### config.mk
export PLATFORM = asap7
export DESIGN_NAME = sram_rr_arbiter
export DESIGN_NICKNAME = d
export VERILOG_FILES = /design/src/rtl/sram_rr_arbiter.sv
export SDC_FILE = /design/constraint.sdc
export NUM_CORES = 1
export LEC_CHECK = 0
export BUFFER_PORTS_ARGS = -buffer_cell BUFx2_ASAP7_75t_R
export CORE_ASPECT_RATIO = 0.5
export CORE_MARGIN = 1
export CORE_UTILIZATION = 31
export CORNER = WC
export DETAILED_ROUTE_END_ITERATION = 8
export PLACE_DENSITY = 0.94
export RECOVER_POWER = 100
export SETUP_SLACK_MARGIN = 5.0
export SLEW_MARGIN = 20
export SYNTH_ARGS = -nofsm -noshare
export SYNTH_HDL_FRONTEND = slang
export SYNTH_SLANG_ARGS = --single-unit
### constraint.sdc
# times in ps, capacitances in fF
create_clock -name clk -period 470 [get_ports clk]
set_input_delay 47 -clock clk [delete_from_list [all_inputs] [get_ports clk]]
set_output_delay 47 -clock clk [all_outputs]
set_load 1 [all_outputs]
### src/rtl/sram_rr_arbiter.sv
// rtl/sram_rr_arbiter.sv - round-robin arbiter merging N sram-style master channels onto one slave port
module sram_rr_arbiter #(
  parameter int N_CH   = 2,
  parameter int ADDR_W = 32,
  parameter int DATA_W = 32
) (
  input  logic                       clk,
  input  logic                       rst,
  input  logic [N_CH-1:0]            ch_en,
  input  logic [N_CH*DATA_W/8-1:0]   ch_we,
  input  logic [N_CH*ADDR_W-1:0]     ch_addr,
  input  logic [N_CH*DATA_W-1:0]     ch_data_w,
  output logic [DATA_W-1:0]          ch_data_r,
  output logic [N_CH-1:0]            ch_stall,
  output logic                       mem_en,
  output logic [DATA_W/8-1:0]        mem_we,
  output logic [ADDR_W-1:0]          mem_addr,
  output logic [DATA_W-1:0]          mem_data_w,
  input  logic [DATA_W-1:0]          mem_data_r,
  input  logic                       mem_stall,
  output logic [N_CH-1:0]            grant_oh
);

  localparam int BE_W  = DATA_W / 8;
  localparam int IDX_W = (N_CH > 1) ? $clog2(N_CH) : 1;

  typedef enum logic {
    IDLE = 1'b0,
    BUSY = 1'b1
  } state_t;

  state_t             state;
  logic [IDX_W-1:0]   owner;
  logic [IDX_W-1:0]   rr_ptr;
  logic [IDX_W-1:0]   pick;
  logic [IDX_W-1:0]   cur;
  logic               any_req;
  logic               active;

  // Modulo increment: the last channel wraps to 0 even when N_CH is not a power of two.
  function automatic logic [IDX_W-1:0] next_idx(input logic [IDX_W-1:0] i);
    if (int'(i) == N_CH - 1) begin
      return '0;
    end
    return i + 1'b1;
  endfunction

  // Round-robin search starting at rr_ptr; scanning backwards lets the closest requester win.
  always_comb begin
    int s;
    s       = 0;
    pick    = rr_ptr;
    any_req = 1'b0;
    for (int k = N_CH - 1; k >= 0; k--) begin
      s = int'(rr_ptr) + k;
      if (s >= N_CH) begin
        s = s - N_CH;
      end
      if (ch_en[s]) begin
        pick    = IDX_W'(s);
        any_req = 1'b1;
      end
    end
  end

  // Slave-side mux: a locked owner in BUSY, the fresh pick in IDLE; nothing is issued during reset.
  always_comb begin
    cur        = (state == BUSY) ? owner : pick;
    active     = !rst && ((state == BUSY) ? ch_en[owner] : any_req);
    mem_en     = active;
    mem_we     = active ? ch_we[cur*BE_W +: BE_W] : '0;
    mem_addr   = ch_addr[cur*ADDR_W +: ADDR_W];
    mem_data_w = ch_data_w[cur*DATA_W +: DATA_W];
    grant_oh   = '0;
    if (active) begin
      grant_oh[cur] = 1'b1;
    end
    ch_stall   = ch_en & ~(grant_oh & {N_CH{~mem_stall}});
    ch_data_r  = mem_data_r;
  end

  // Arbitration FSM: a stalled grant locks the owner until it completes or drops its request.
  always_ff @(posedge clk) begin
    if (rst) begin
      state  <= IDLE;
      owner  <= '0;
      rr_ptr <= '0;
    end else begin
      case (state)
        IDLE: begin
          if (any_req) begin
            if (!mem_stall) begin
              rr_ptr <= next_idx(pick);
            end else begin
              owner <= pick;
              state <= BUSY;
            end
          end
        end
        BUSY: begin
          if (!ch_en[owner]) begin
            state <= IDLE;
          end else if (!mem_stall) begin
            rr_ptr <= next_idx(owner);
            state  <= IDLE;
          end
        end
        default: state <= IDLE;
      endcase
    end
  end

endmodule
---- Word level (Yosys, flattened, before mapping) ----
Cells that the tools add are included.
word-level totals
  register bits after elaboration ......... 3
  latch bits .............................. 0
  memory bits (writable) .................. 0
  bits in read-only memories .............. 0
  bits of input ports ..................... 173
  output and inout port bits .............. 105
  logic and storage cells ................. 75
  memories kept ........................... 0
operators by class
  $add $sub $neg .......................... 5
  $mul .................................... 0
  divide/modulo/power cells ............... 0
  $lt $le $gt $ge ......................... 7
  eq/ne operators ......................... 4
  shift-type cells ........................ 3
  mux-type cells .......................... 43
  bitwise gates (word level) .............. 5
  reduce and logical (&&, ||, !) cells .... 5
operators with widths
  cell                                                         count
  indexed part select 64 x 7 -> 32 bit                         2
  less-than comparator 32 x 3 -> 1 bit, second input constant  2
  two-way mux 32 bit                                           2
  two-way mux 1 bit                                            36
  indexed part select 8 x 4 -> 4 bit                           1
  inequality test 2 bit, second input constant                 3
  bitwise AND 2 bit                                            2
  less-than comparator 1 x 2 -> 1 bit, second input constant   2
  two-way mux 4 bit                                            1
  one-hot mux 1 bit (2 select lines)                           2
  AND reduction 4 bit                                          1
  AND reduction 3 bit                                          1
  subtractor 1 x 2 -> 3 bit, second input constant             1
  subtractor 2 x 2 -> 3 bit, second input constant             1
  adder 1 bit, second input constant                           2
  adder 1 x 1 -> 2 bit, second input constant                  1
  >= comparator 1 x 2 -> 1 bit, second input constant          1
  >= comparator 2 bit, second input constant                   1
  logical AND 1 bit                                            2
  two-way mux 2 bit                                            1
  inequality test 2 x 1 -> 1 bit, second input constant        1
  NOT 1 bit                                                    2
  NOT 2 bit                                                    1
  demux 1 bit (select 1 bit)                                   1
  2 further kinds                                              2

---- Depth between registers and ports, before layout ----
Gate-level depths: netlist of the first run.
  depth in word-level cells ............... 17
  depth in mapped cells ................... 7

---- Worst setup path after synthesis of the first run ----
No wires, ideal clock.
  kind .................................... register -> output
  start point ............................. reg state
  end point ............................... out mem_data_w[0]
  arrival ................................. 329.6 ps
  path slack .............................. 93.4 ps
  stages on the path, launching flop included .. 8
  path buffers ............................ 2
  cell sequence ........................... DFFHQNx1 INVx1 NAND2x1 OA21x2 BUFx12f BUFx12f AND2x4 AO21x2
on the way
  longest elaborated chain between the ends .. 2
RTL lines
  element                               line  RTL
  start, declared                       32    state_t state;
  start signal, assigned                85    state <= IDLE;
  start signal, assigned                96    state <= BUSY;
  start signal, assigned                102   state <= IDLE;
  two-way mux 1 bit                     68    cur = (state == BUSY) ? owner : pick;
  indexed part select 64 x 7 -> 32 bit  73    mem_data_w = ch_data_w[cur*DATA_W +: DATA_W];
  end, declared                         18    output logic [DATA_W-1:0] mem_data_w,
Every way passes these cells.

---- Worst setup path in the final report of the first run ----
Ends and elaborated chain as after synthesis.

==> results_dict.tcl, run 1 <==
set metrics [dict create \
    status "finished clean" \
    critPathArrivalTime_ps 406 \
    via_count 2820 \
    hold_path.class "in2reg" \
    cts_buffer_depth 2 \
    cp_data_required_time_ps 423 \
    clkTransAtPathRegs_ps 15 \
    power.density_nw_per_um2 3120 \
    clock_latency_ps 63 \
    swShare_pct 33.5 \
    path_buf_inv 3 \
    final_cell_mix "BUFx2, AND2x2, AO21x1, AO21x2, OA21x2" \
    clock_sink_count 3 \
    cp-end-kind "primary output" \
    start_util_pct 31.9 \
    area_growth_pct 64.7 \
    peakVddDrop_v 0.000996 \
    portBuffers 213 \
    period_needed_ps 453 \
    final_antenna_net_count 0 \
    r2r_slack_ps 147 \
    crit_top_cell "BUFx2" \
    rows 21 \
    die_w_um 13.6 \
    max_freq_ghz 2.21 \
    viasPerCell 6.35 \
    grt_max_degree 43 \
    cts_hold_buffers 0 \
    critical_path.startpoint_type "flip-flop" \
    p_int_mw 0.0712 \
    cts_made_buffers 3 \
    io_pins 278 \
    grt_pass1_wl_um 1220 \
    setup_tns_ps 0 \
    htreeDepth 1 \
    place_area_um2 34.1 \
    seq_area_frac_synth_pct 4.17 \
    final_cell_area_um2 34.6 \
    slowest_delay_ps 77 \
    critPathTopFamily "compound AO/OA/AOI/OAI gates" \
    cp_max_fo 24 \
    drtPass1Iterations 3 \
    p_leak_nw 465 \
    core_um2 65.8 \
    fin_skew_ps 1.24 \
    overflow 0 \
    die-area_um2 107 \
    whs_ps 30.6 \
    syn_inst 223 \
    root_buffer "BUFx4" \
    path_cells "BUFx2 > OAI21x1 > OA21x2 > BUFx12f > AND2x2 > AO21x2 > BUFx2" \
    die_h_um 7.82 \
    finalNetCount 576 \
    pwr-share-seq_pct 6.2 \
    drive_gt1_share_pct 82.1 \
    tightest_slew_ps 151 \
    grt_usage_pct 9.16 \
    routed_wl_um 845 \
    ys_ff_latch 3 \
    final_common_cell "BUFx2" \
    dp_hpwl_um 754 \
    synth_top_area_cell "AND2x2" \
    synth.avg_cell_area_um2 0.0941 \
    drt_iter0_drc 49 \
    place_congestion 0.555 \
    synth_area_leaders "AND2x2, AO21x1, BUFx2" \
    drc 0 \
    finalMaxSlewViolations 0 \
    worst_path_max_delay_cell "DFFHQNx1" \
    wl_per_cell_um 1.90 \
    netlist.area_leader.share_pct 26.7 \
    first_global_vias 2864 \
    yosys_warnings 1 \
    setup_viol 0 \
    pwr-share-clk_pct 12.5 \
    post-route-period-util_pct 96.3 \
    netlist_area_um2 21.0 \
    rsz0062_at_grt "no" \
    slew_headroom_pct 52.8 \
    synthesis.nets 396 \
    switching_power_mw 0.0361 \
    antennaDiodeCount 0 \
    cts_tree "done" \
    ys_types 21 \
    hold_viol_final 0 \
    critical_path_class "reg2out" \
    power_frac_comb_pct 81.3 \
    cap_violations 0 \
]
-- power by group through the flow --
stage / clock [mW] / combinational (mW) / sequential [mW]
after CTS: 0.0137 / 0.0887 / 0.00687
after floorplan: 0 / 0.0562 / 0.00717
after global placement: 0 / 0.0866 / 0.00701
after global routing: 0.0143 / 0.0918 / 0.00669
after detailed placement: 0 / 0.0872 / 0.00702
final: 0.0135 / 0.0876 / 0.00669
-- synth_stat cells --
| library cell | count |
|---|---|
| AND2x2 | 64 |
| AO21x1 | 50 |
| BUFx2 | 38 |
| AO21x2 | 15 |
| AND2x4 | 10 |
| OA21x2 | 9 |
| BUFx5 | 5 |
| INVx1 | 5 |
| BUFx3 | 3 |
| DFFHQNx1 | 3 |
| NAND2x1 | 3 |
| OA211x2 | 3 |
| OR3x1 | 3 |
| AND3x1 | 2 |
| BUFx12f | 2 |
| NOR2x1 | 2 |
| OAI21x1 | 2 |
| AND4x1 | 1 |
| AOI21x1 | 1 |
| BUFx6f | 1 |
| INVx2 | 1 |
-- registers in the layout, indices dropped and copies added, names as in the netlist --
| signal | count |
|---|---|
| owner | 1 |
| rr_ptr | 1 |
| state | 1 |
-- cells by family (layout without fill, tap and decap cells) --
logic type / count (synthesis) / after routing / share of synthesized area (%)
AO/OA/AOI/OAI: 80 / 80 / 35.8
buffers and inverters: 55 / 234 / 21.7
flip-flops: 3 / 3 / 4.17
AND/OR/NAND/NOR: 85 / 85 / 38.3
-- per-stage QoR --
step           setup slack, ps  power [mW]  util [%]  cells
2_1_floorplan             93.4      0.0634         -    223
3_3_place_gp              58.5      0.0936      51.8    436
3_5_place_dp              53.6      0.0942      51.8    436
4_1_cts                   3.52       0.109      52.8    442
5_1_grt                   4.14       0.113      52.5    444
6_report                  17.2       0.108      52.5    444
-- worst register-to-register path, delay by kind of cell, from the launching register on --
kind | cells | stage delay, ps
AOI/OAI and AO/OA | 2 | 106
buffers and inverters | 1 | 47
DFF | 1 | 82
and+or+nand+nor | 3 | 72
-- path summary, 6_finish.rpt --
check	from	to	cells after the start
min	rst	owner$_SDFFE_PP0P_	3
max	state$_SDFF_PP0_	mem_data_w[0]	7
min reg2reg	owner$_SDFFE_PP0P_	owner$_SDFFE_PP0P_	3
max reg2reg	owner$_SDFFE_PP0P_	state$_SDFF_PP0_	6
-- what timing repair did --
item,4_1_cts,5_1_grt
endpoints found under the setup margin,61,61
resized for setup,2,4
setup buffers,2,2
-- layer usage --
| layer | wire length (um) | share of wire (%) | vias to the layer above | GRT usage, % |
|---|---|---|---|---|
| M2 | 226 | 27 | 1204 | 16.2 |
| M7 | 0 | 0 | - | 0 |
| M6 | 13 | 1.5 | 6 | 1.59 |
| M4 | 92 | 11 | 255 | 3.45 |
| M3 | 335 | 40 | 272 | 16.4 |
| M5 | 176 | 21 | 22 | 8.97 |
| M1 | - | - | 1061 | - |
-- area by class of cell --
cell class | instances | area (um^2)
Timing Repair Buffer | 224 | 16.8
Clock buffer | 4 | 0.379
Fill cell | 381 | 31.2
Multi-Input combinational cell | 165 | 15.0
Tap cell | 42 | 1.22
Sequential cell | 3 | 0.875
Inverter | 6 | 0.277
No activity file was read; power rests on OpenSTA's default activity.
==> inputs of run 2 (changes only) <==
--- a/config.mk
+++ b/config.mk
@@ -8,10 +8,10 @@
 export BUFFER_PORTS_ARGS = -buffer_cell BUFx2_ASAP7_75t_R
 export CORE_ASPECT_RATIO = 0.5
 export CORE_MARGIN = 1
-export CORE_UTILIZATION = 31
+export CORE_UTILIZATION = 25
 export CORNER = WC
 export DETAILED_ROUTE_END_ITERATION = 8
-export PLACE_DENSITY = 0.94
+export PLACE_DENSITY = 0.8
 export RECOVER_POWER = 100
 export SETUP_SLACK_MARGIN = 5.0
 export SLEW_MARGIN = 20
==> run 2 against run 1 <==
Against the previous run:
- cell count is 0.23% higher
- sequential share of layout area is essentially flat
- setup slack worse by 12 ps
- critical endpoint is now mem_data_w[5]
- critical path type unchanged
==> results_dict.tcl, run 2 (synthesized netlist as in run 1, its figures left out) <==
set metrics [dict create \
    switching_power_mw 0.0371 \
    drive_gt1_share_pct 82.2 \
    wirelength_m2_um 256 \
    status "finished clean" \
    hold_viol_final 0 \
    period_needed_ps 465 \
    grt_usage_pct 7.87 \
    fin_cells 445 \
    clock_latency_ps 63 \
    area_growth_pct 65.5 \
    critPathArrivalTime_ps 418 \
    via_count 2811 \
    p_leak_nw 469 \
    drc 0 \
    grt_max_degree 44 \
    die_w_um 15.0 \
    finalMaxSlewViolations 0 \
    portBuffers 213 \
    cap_violations 0 \
    cp_max_fo 26 \
    multi_input_area_um2 15.6 \
    viasPerCell 6.32 \
    total_power_mw 0.108 \
    critical_path_class "reg2out" \
    core_um2 80.1 \
    rows 23 \
    wl_per_cell_um 2.04 \
    peakVddDrop_v 0.000834 \
    overflow 0 \
    drt_iter0_drc 29 \
    io_pins 278 \
    rsz0062_at_grt "yes" \
    slew_headroom_pct 58.8 \
    routed_wl_um 906 \
    max_freq_ghz 2.15 \
    die_h_um 8.48 \
    finalNetCount 573 \
    wl_m3_um 350 \
    place_congestion 0.589 \
    final_antenna_net_count 0 \
    hold_path.class "in2reg" \
    htreeDepth 1 \
    cts_buffer_depth 2 \
    final_common_cell "BUFx2" \
    drtPass1Iterations 3 \
    setup_viol 0 \
    antennaDiodeCount 0 \
    clkTransAtPathRegs_ps 16 \
    dp_hpwl_um 789 \
    grt_pass1_wl_um 1280 \
    clock_sink_count 3 \
    power_frac_comb_pct 80.8 \
    p_int_mw 0.0706 \
    fin_skew_ps 1.08 \
    dp_cells 438 \
    start_util_pct 26.2 \
    root_buffer "BUFx4" \
    critical_path.startpoint_type "flip-flop" \
    cp_data_required_time_ps 423 \
    top_regs "owner x1, rr_ptr x1, state x1" \
    post-route-period-util_pct 98.8 \
    tightest_slew_ps 132 \
    seqCellArea_um2 0.875 \
    first_global_vias 2803 \
    final_util_pct 43.4 \
    wl_m4_um 74 \
    final_cell_mix "BUFx2, AND2x2, AO21x1, AO21x2, AND2x4" \
    pwr-share-clk_pct 13.0 \
    swShare_pct 34.3 \
    power.density_nw_per_um2 3110 \
    cts_tree "done" \
    cts_made_buffers 3 \
    num-fill-cells 444 \
    cp-end-kind "primary output" \
    die-area_um2 127 \
    pwr-share-seq_pct 6.3 \
]
==> run 2: changes by cell type in the layout (fill, tap and decap cells not counted) <==
cell | before | now
AND2x2 | 73 | 64
AND2x4 | 1 | 10
BUFx12f | 2 | 0
BUFx2 | 219 | 218
BUFx3 | 3 | 0
BUFx4 | 3 | 4
BUFx4f | 1 | 0
BUFx5 | 0 | 2
BUFx6f | 0 | 1
INVx1 | 5 | 4
INVx2 | 1 | 2
==> run 2: area by class of cell <==
type	instances	area share (%)
multi-input cells	165	44.8
well taps	46	3.86
clock buffers	4	1.09
flip-flops and latches	3	2.52
inverters	6	0.839
repair buffers	221	46.9
==> run 2: power groups by stage <==
stage / combinational (mW) / clock (mW) / sequential [mW]
2_1_floorplan: 0.0562 / 0 / 0.00717
3_3_place_gp: 0.0865 / 0 / 0.00712
3_5_place_dp: 0.0868 / 0 / 0.00712
4_1_cts: 0.0879 / 0.0139 / 0.00678
5_1_grt: 0.0913 / 0.0144 / 0.00681
6_report: 0.0874 / 0.0140 / 0.00678
==> run 2: final timing paths <==
path / from / slack, ps / cells past startpoint / endpoint
worst max-delay path: state$_SDFF_PP0_ / 5 / 7 / mem_data_w[5]
worst min-delay path: rst / 30 / 3 / owner$_SDFFE_PP0P_
worst max register to register: owner$_SDFFE_PP0P_ / 147 / 6 / state$_SDFF_PP0_
worst min register to register: owner$_SDFFE_PP0P_ / 151 / 3 / owner$_SDFFE_PP0P_
==> run 2: layer usage <==
| metal | share of wire (%) | track usage (%) | up-vias |
|---|---|---|---|
| M2 | 28 | 14.2 | 1223 |
| M7 | 0 | 0 | - |
| M1 | - | - | 1055 |
| M3 | 39 | 14.0 | 260 |
| M4 | 8.2 | 2.22 | 237 |
| M5 | 22 | 7.67 | 32 |
| M6 | 2.5 | 2.10 | 4 |
==> run 2: worst max-delay path, cell delays in order, from the launching register on <==
cell and delay, ps:
DFFHQNx1 96, INVx2 26, NAND2x1 22, OA21x2 34, BUFx5 55, AND2x4 43
AO21x2 37, BUFx2 30
==> run 2: through the flow <==
stage	cell area [um^2]	worst slack, ps	hold WS [ps]	setup TNS, ps
2_1_floorplan	21.0	93.4	57.9	0
3_3_place_gp	34.1	50.4	94.0	0
3_5_place_dp	34.1	41.1	94.0	0
4_1_cts	34.7	9.41	29.8	0
5_1_grt	34.7	-2.72	33.1	-21.2
6_report	34.7	5.41	29.6	0
==> run 2: what timing repair did <==
| item | CTS | global route |
|---|---|---|
| gates resized for setup | 2 | 1 |
| setup buffers | 3 | 0 |
| hold buffers | 0 | 0 |
| setup endpoints to repair | 68 | 55 |
==> inputs of run 3 (changes only) <==
--- a/config.mk
+++ b/config.mk
@@ -8,10 +8,11 @@
 export BUFFER_PORTS_ARGS = -buffer_cell BUFx2_ASAP7_75t_R
 export CORE_ASPECT_RATIO = 0.5
 export CORE_MARGIN = 1
-export CORE_UTILIZATION = 25
+export CORE_UTILIZATION = 31
 export CORNER = WC
+export CTS_BUF_LIST = BUFx8_ASAP7_75t_R
 export DETAILED_ROUTE_END_ITERATION = 8
-export PLACE_DENSITY = 0.8
+export PLACE_DENSITY = 0.94
 export RECOVER_POWER = 100
 export SETUP_SLACK_MARGIN = 5.0
 export SLEW_MARGIN = 20
==> run 3 against run 2 <==
Against the previous run:
- register-to-register slack barely moved
- clock power grew 49%
- flip-flop and latch count stayed put
- final area decreased by 0.67%
- power increased by 5.4%
- hold slack better by 7.2 ps
- setup slack better by 4.4 ps
- via count up 0.53%
- die area shrank 16%
==> results_dict.tcl, run 3 (synthesized netlist as in run 1, its figures left out) <==
set metrics [dict create \
    status "finished clean" \
    drive_gt1_share_pct 81.8 \
    finalMaxSlewViolations 0 \
    cts_buffer_depth 2 \
    clock_sink_count 3 \
    die-area_um2 107 \
    switching_power_mw 0.0366 \
    final_cell_area_um2 34.5 \
    r2r-start "owner$_SDFFE_PP0P_" \
    cp-end-kind "primary output" \
    clock_latency_ps 57 \
    cts_tree "done" \
    drtPass1Iterations 3 \
    tightest_slew_ps 150 \
    cp_max_fo 28 \
    wl_per_cell_um 1.90 \
    io_pins 278 \
    drc 0 \
    num-fill-cells 379 \
    peakVddDrop_v 0.00140 \
    p_leak_nw 464 \
    wl_m3_um 330 \
    cts_made_buffers 3 \
    total_power_mw 0.114 \
    cp-startpoint "state$_SDFF_PP0_" \
    place_congestion 0.555 \
    routed_wl_um 841 \
    core_um2 65.8 \
    dp_hpwl_um 754 \
    cap_violations 0 \
    place_area_um2 34.1 \
    grt_pass1_wl_um 1220 \
    pwr-share-seq_pct 6.0 \
    max_freq_ghz 2.17 \
    die_h_um 7.82 \
    drt_iter0_drc 59 \
    critical_path.startpoint_type "flip-flop" \
    area_growth_pct 64.4 \
    top_regs "owner x1, rr_ptr x1, state x1" \
    setup_viol 0 \
    multi_input_area_um2 15.1 \
    finalNetCount 574 \
    p_int_mw 0.0770 \
    fin_skew_ps 0.809 \
    critical_path_class "reg2out" \
    hold_viol_final 0 \
    grt_max_degree 43 \
    pwr-share-clk_pct 18.3 \
    power.density_nw_per_um2 3310 \
    overflow 0 \
    portBuffers 213 \
    final_antenna_net_count 0 \
    slew_headroom_pct 53.2 \
    critPathArrivalTime_ps 413 \
    start_util_pct 31.9 \
    rows 21 \
    worstHoldStart "rst" \
    final_cell_mix "BUFx2, AND2x2, AO21x1, AO21x2, OA21x2" \
    first_global_vias 2864 \
    viasPerCell 6.39 \
    via_count 2826 \
    period_needed_ps 460 \
    swShare_pct 32.1 \
    clkTransAtPathRegs_ps 13 \
    grt_usage_pct 9.14 \
    final_common_cell "BUFx2" \
    post-route-period-util_pct 97.9 \
    hold_path.class "in2reg" \
    seqCellArea_um2 0.875 \
    die_w_um 13.6 \
    power_frac_comb_pct 75.7 \
    antennaDiodeCount 0 \
    wl_m4_um 92 \
    root_buffer "BUFx8" \
    rsz0062_at_grt "yes" \
    wirelength_m2_um 228 \
    cp_data_required_time_ps 423 \
    htreeDepth 1 \
]
==> run 3: cell types whose count changed in the layout (fill, tap and decap cells not counted) <==
cell	delta
BUFx4	-4
AND2x2	+8
BUFx12f	+1
BUFx5	-2
AND2x4	-8
BUFx8	+3
INVx2	-1
BUFx3	+2
INVx1	+2
==> run 3: layer usage <==
metal	global-route usage [%]	share of wire [%]	up-vias
M6	1.59	1.5	6
M3	16.4	39	270
M1	-	-	1057
M4	3.45	11	254
M5	8.85	21	22
M2	16.2	27	1217
M7	0	0	-
==> run 3: cell type report <==
| class | instances | share of cell area, % |
|---|---|---|
| Sequential cell | 3 | 2.53 |
| Inverter | 6 | 0.803 |
| Multi-Input combinational cell | 165 | 43.7 |
| Tap cell | 42 | 3.55 |
| Clock inverter | 1 | 0.127 |
| Clock buffer | 3 | 1.52 |
| Timing Repair Buffer | 222 | 47.7 |
==> run 3: per-stage QoR <==
stage	utilization [%]	worst slack (ps)	instances	TNS, ps	hold slack, ps
final	52.4	9.82	442	0	36.8
after global routing	52.4	-3.80	442	-37.9	38.0
after CTS	53.1	10.1	442	0	35.3
after detailed placement	51.8	53.6	436	0	94.0
after global placement	51.8	58.5	436	0	94.0
after floorplan	-	93.4	223	0	57.9
==> run 3: power by group through the flow <==
| stage | Clock [mW] | Combinational [mW] | Sequential, mW |
|---|---|---|---|
| after floorplan | 0 | 0.0562 | 0.00717 |
| after global placement | 0 | 0.0866 | 0.00701 |
| after detailed placement | 0 | 0.0872 | 0.00702 |
| after CTS | 0.0210 | 0.0887 | 0.00689 |
| after global routing | 0.0216 | 0.0906 | 0.00691 |
| final | 0.0208 | 0.0864 | 0.00689 |
==> run 3: path summary, 6_finish.rpt <==
kind / cells past startpoint / end / slack [ps]
setup / recovery: 7 / mem_addr[15] / 10
hold / removal: 3 / owner$_SDFFE_PP0P_ / 37
setup reg to reg: 6 / state$_SDFF_PP0_ / 148
hold reg to reg: 2 / rr_ptr$_SDFFE_PP0P_ / 141
==> run 3: timing repair <==
action                     CTS  global route
setup buffers                2             0
resized for setup            2             0
setup endpoints to repair   61            43
cloned                       0             0
hold buffers                 0             0
==> run 3: worst max-delay path, stage by stage (launching register included) <==
cell and delay [ps]:
DFFHQNx1 88, INVx1 31, NAND2x1 33, OA21x2 56, BUFx6f 49, AND2x2 39
AO21x1 23, BUFx2 30
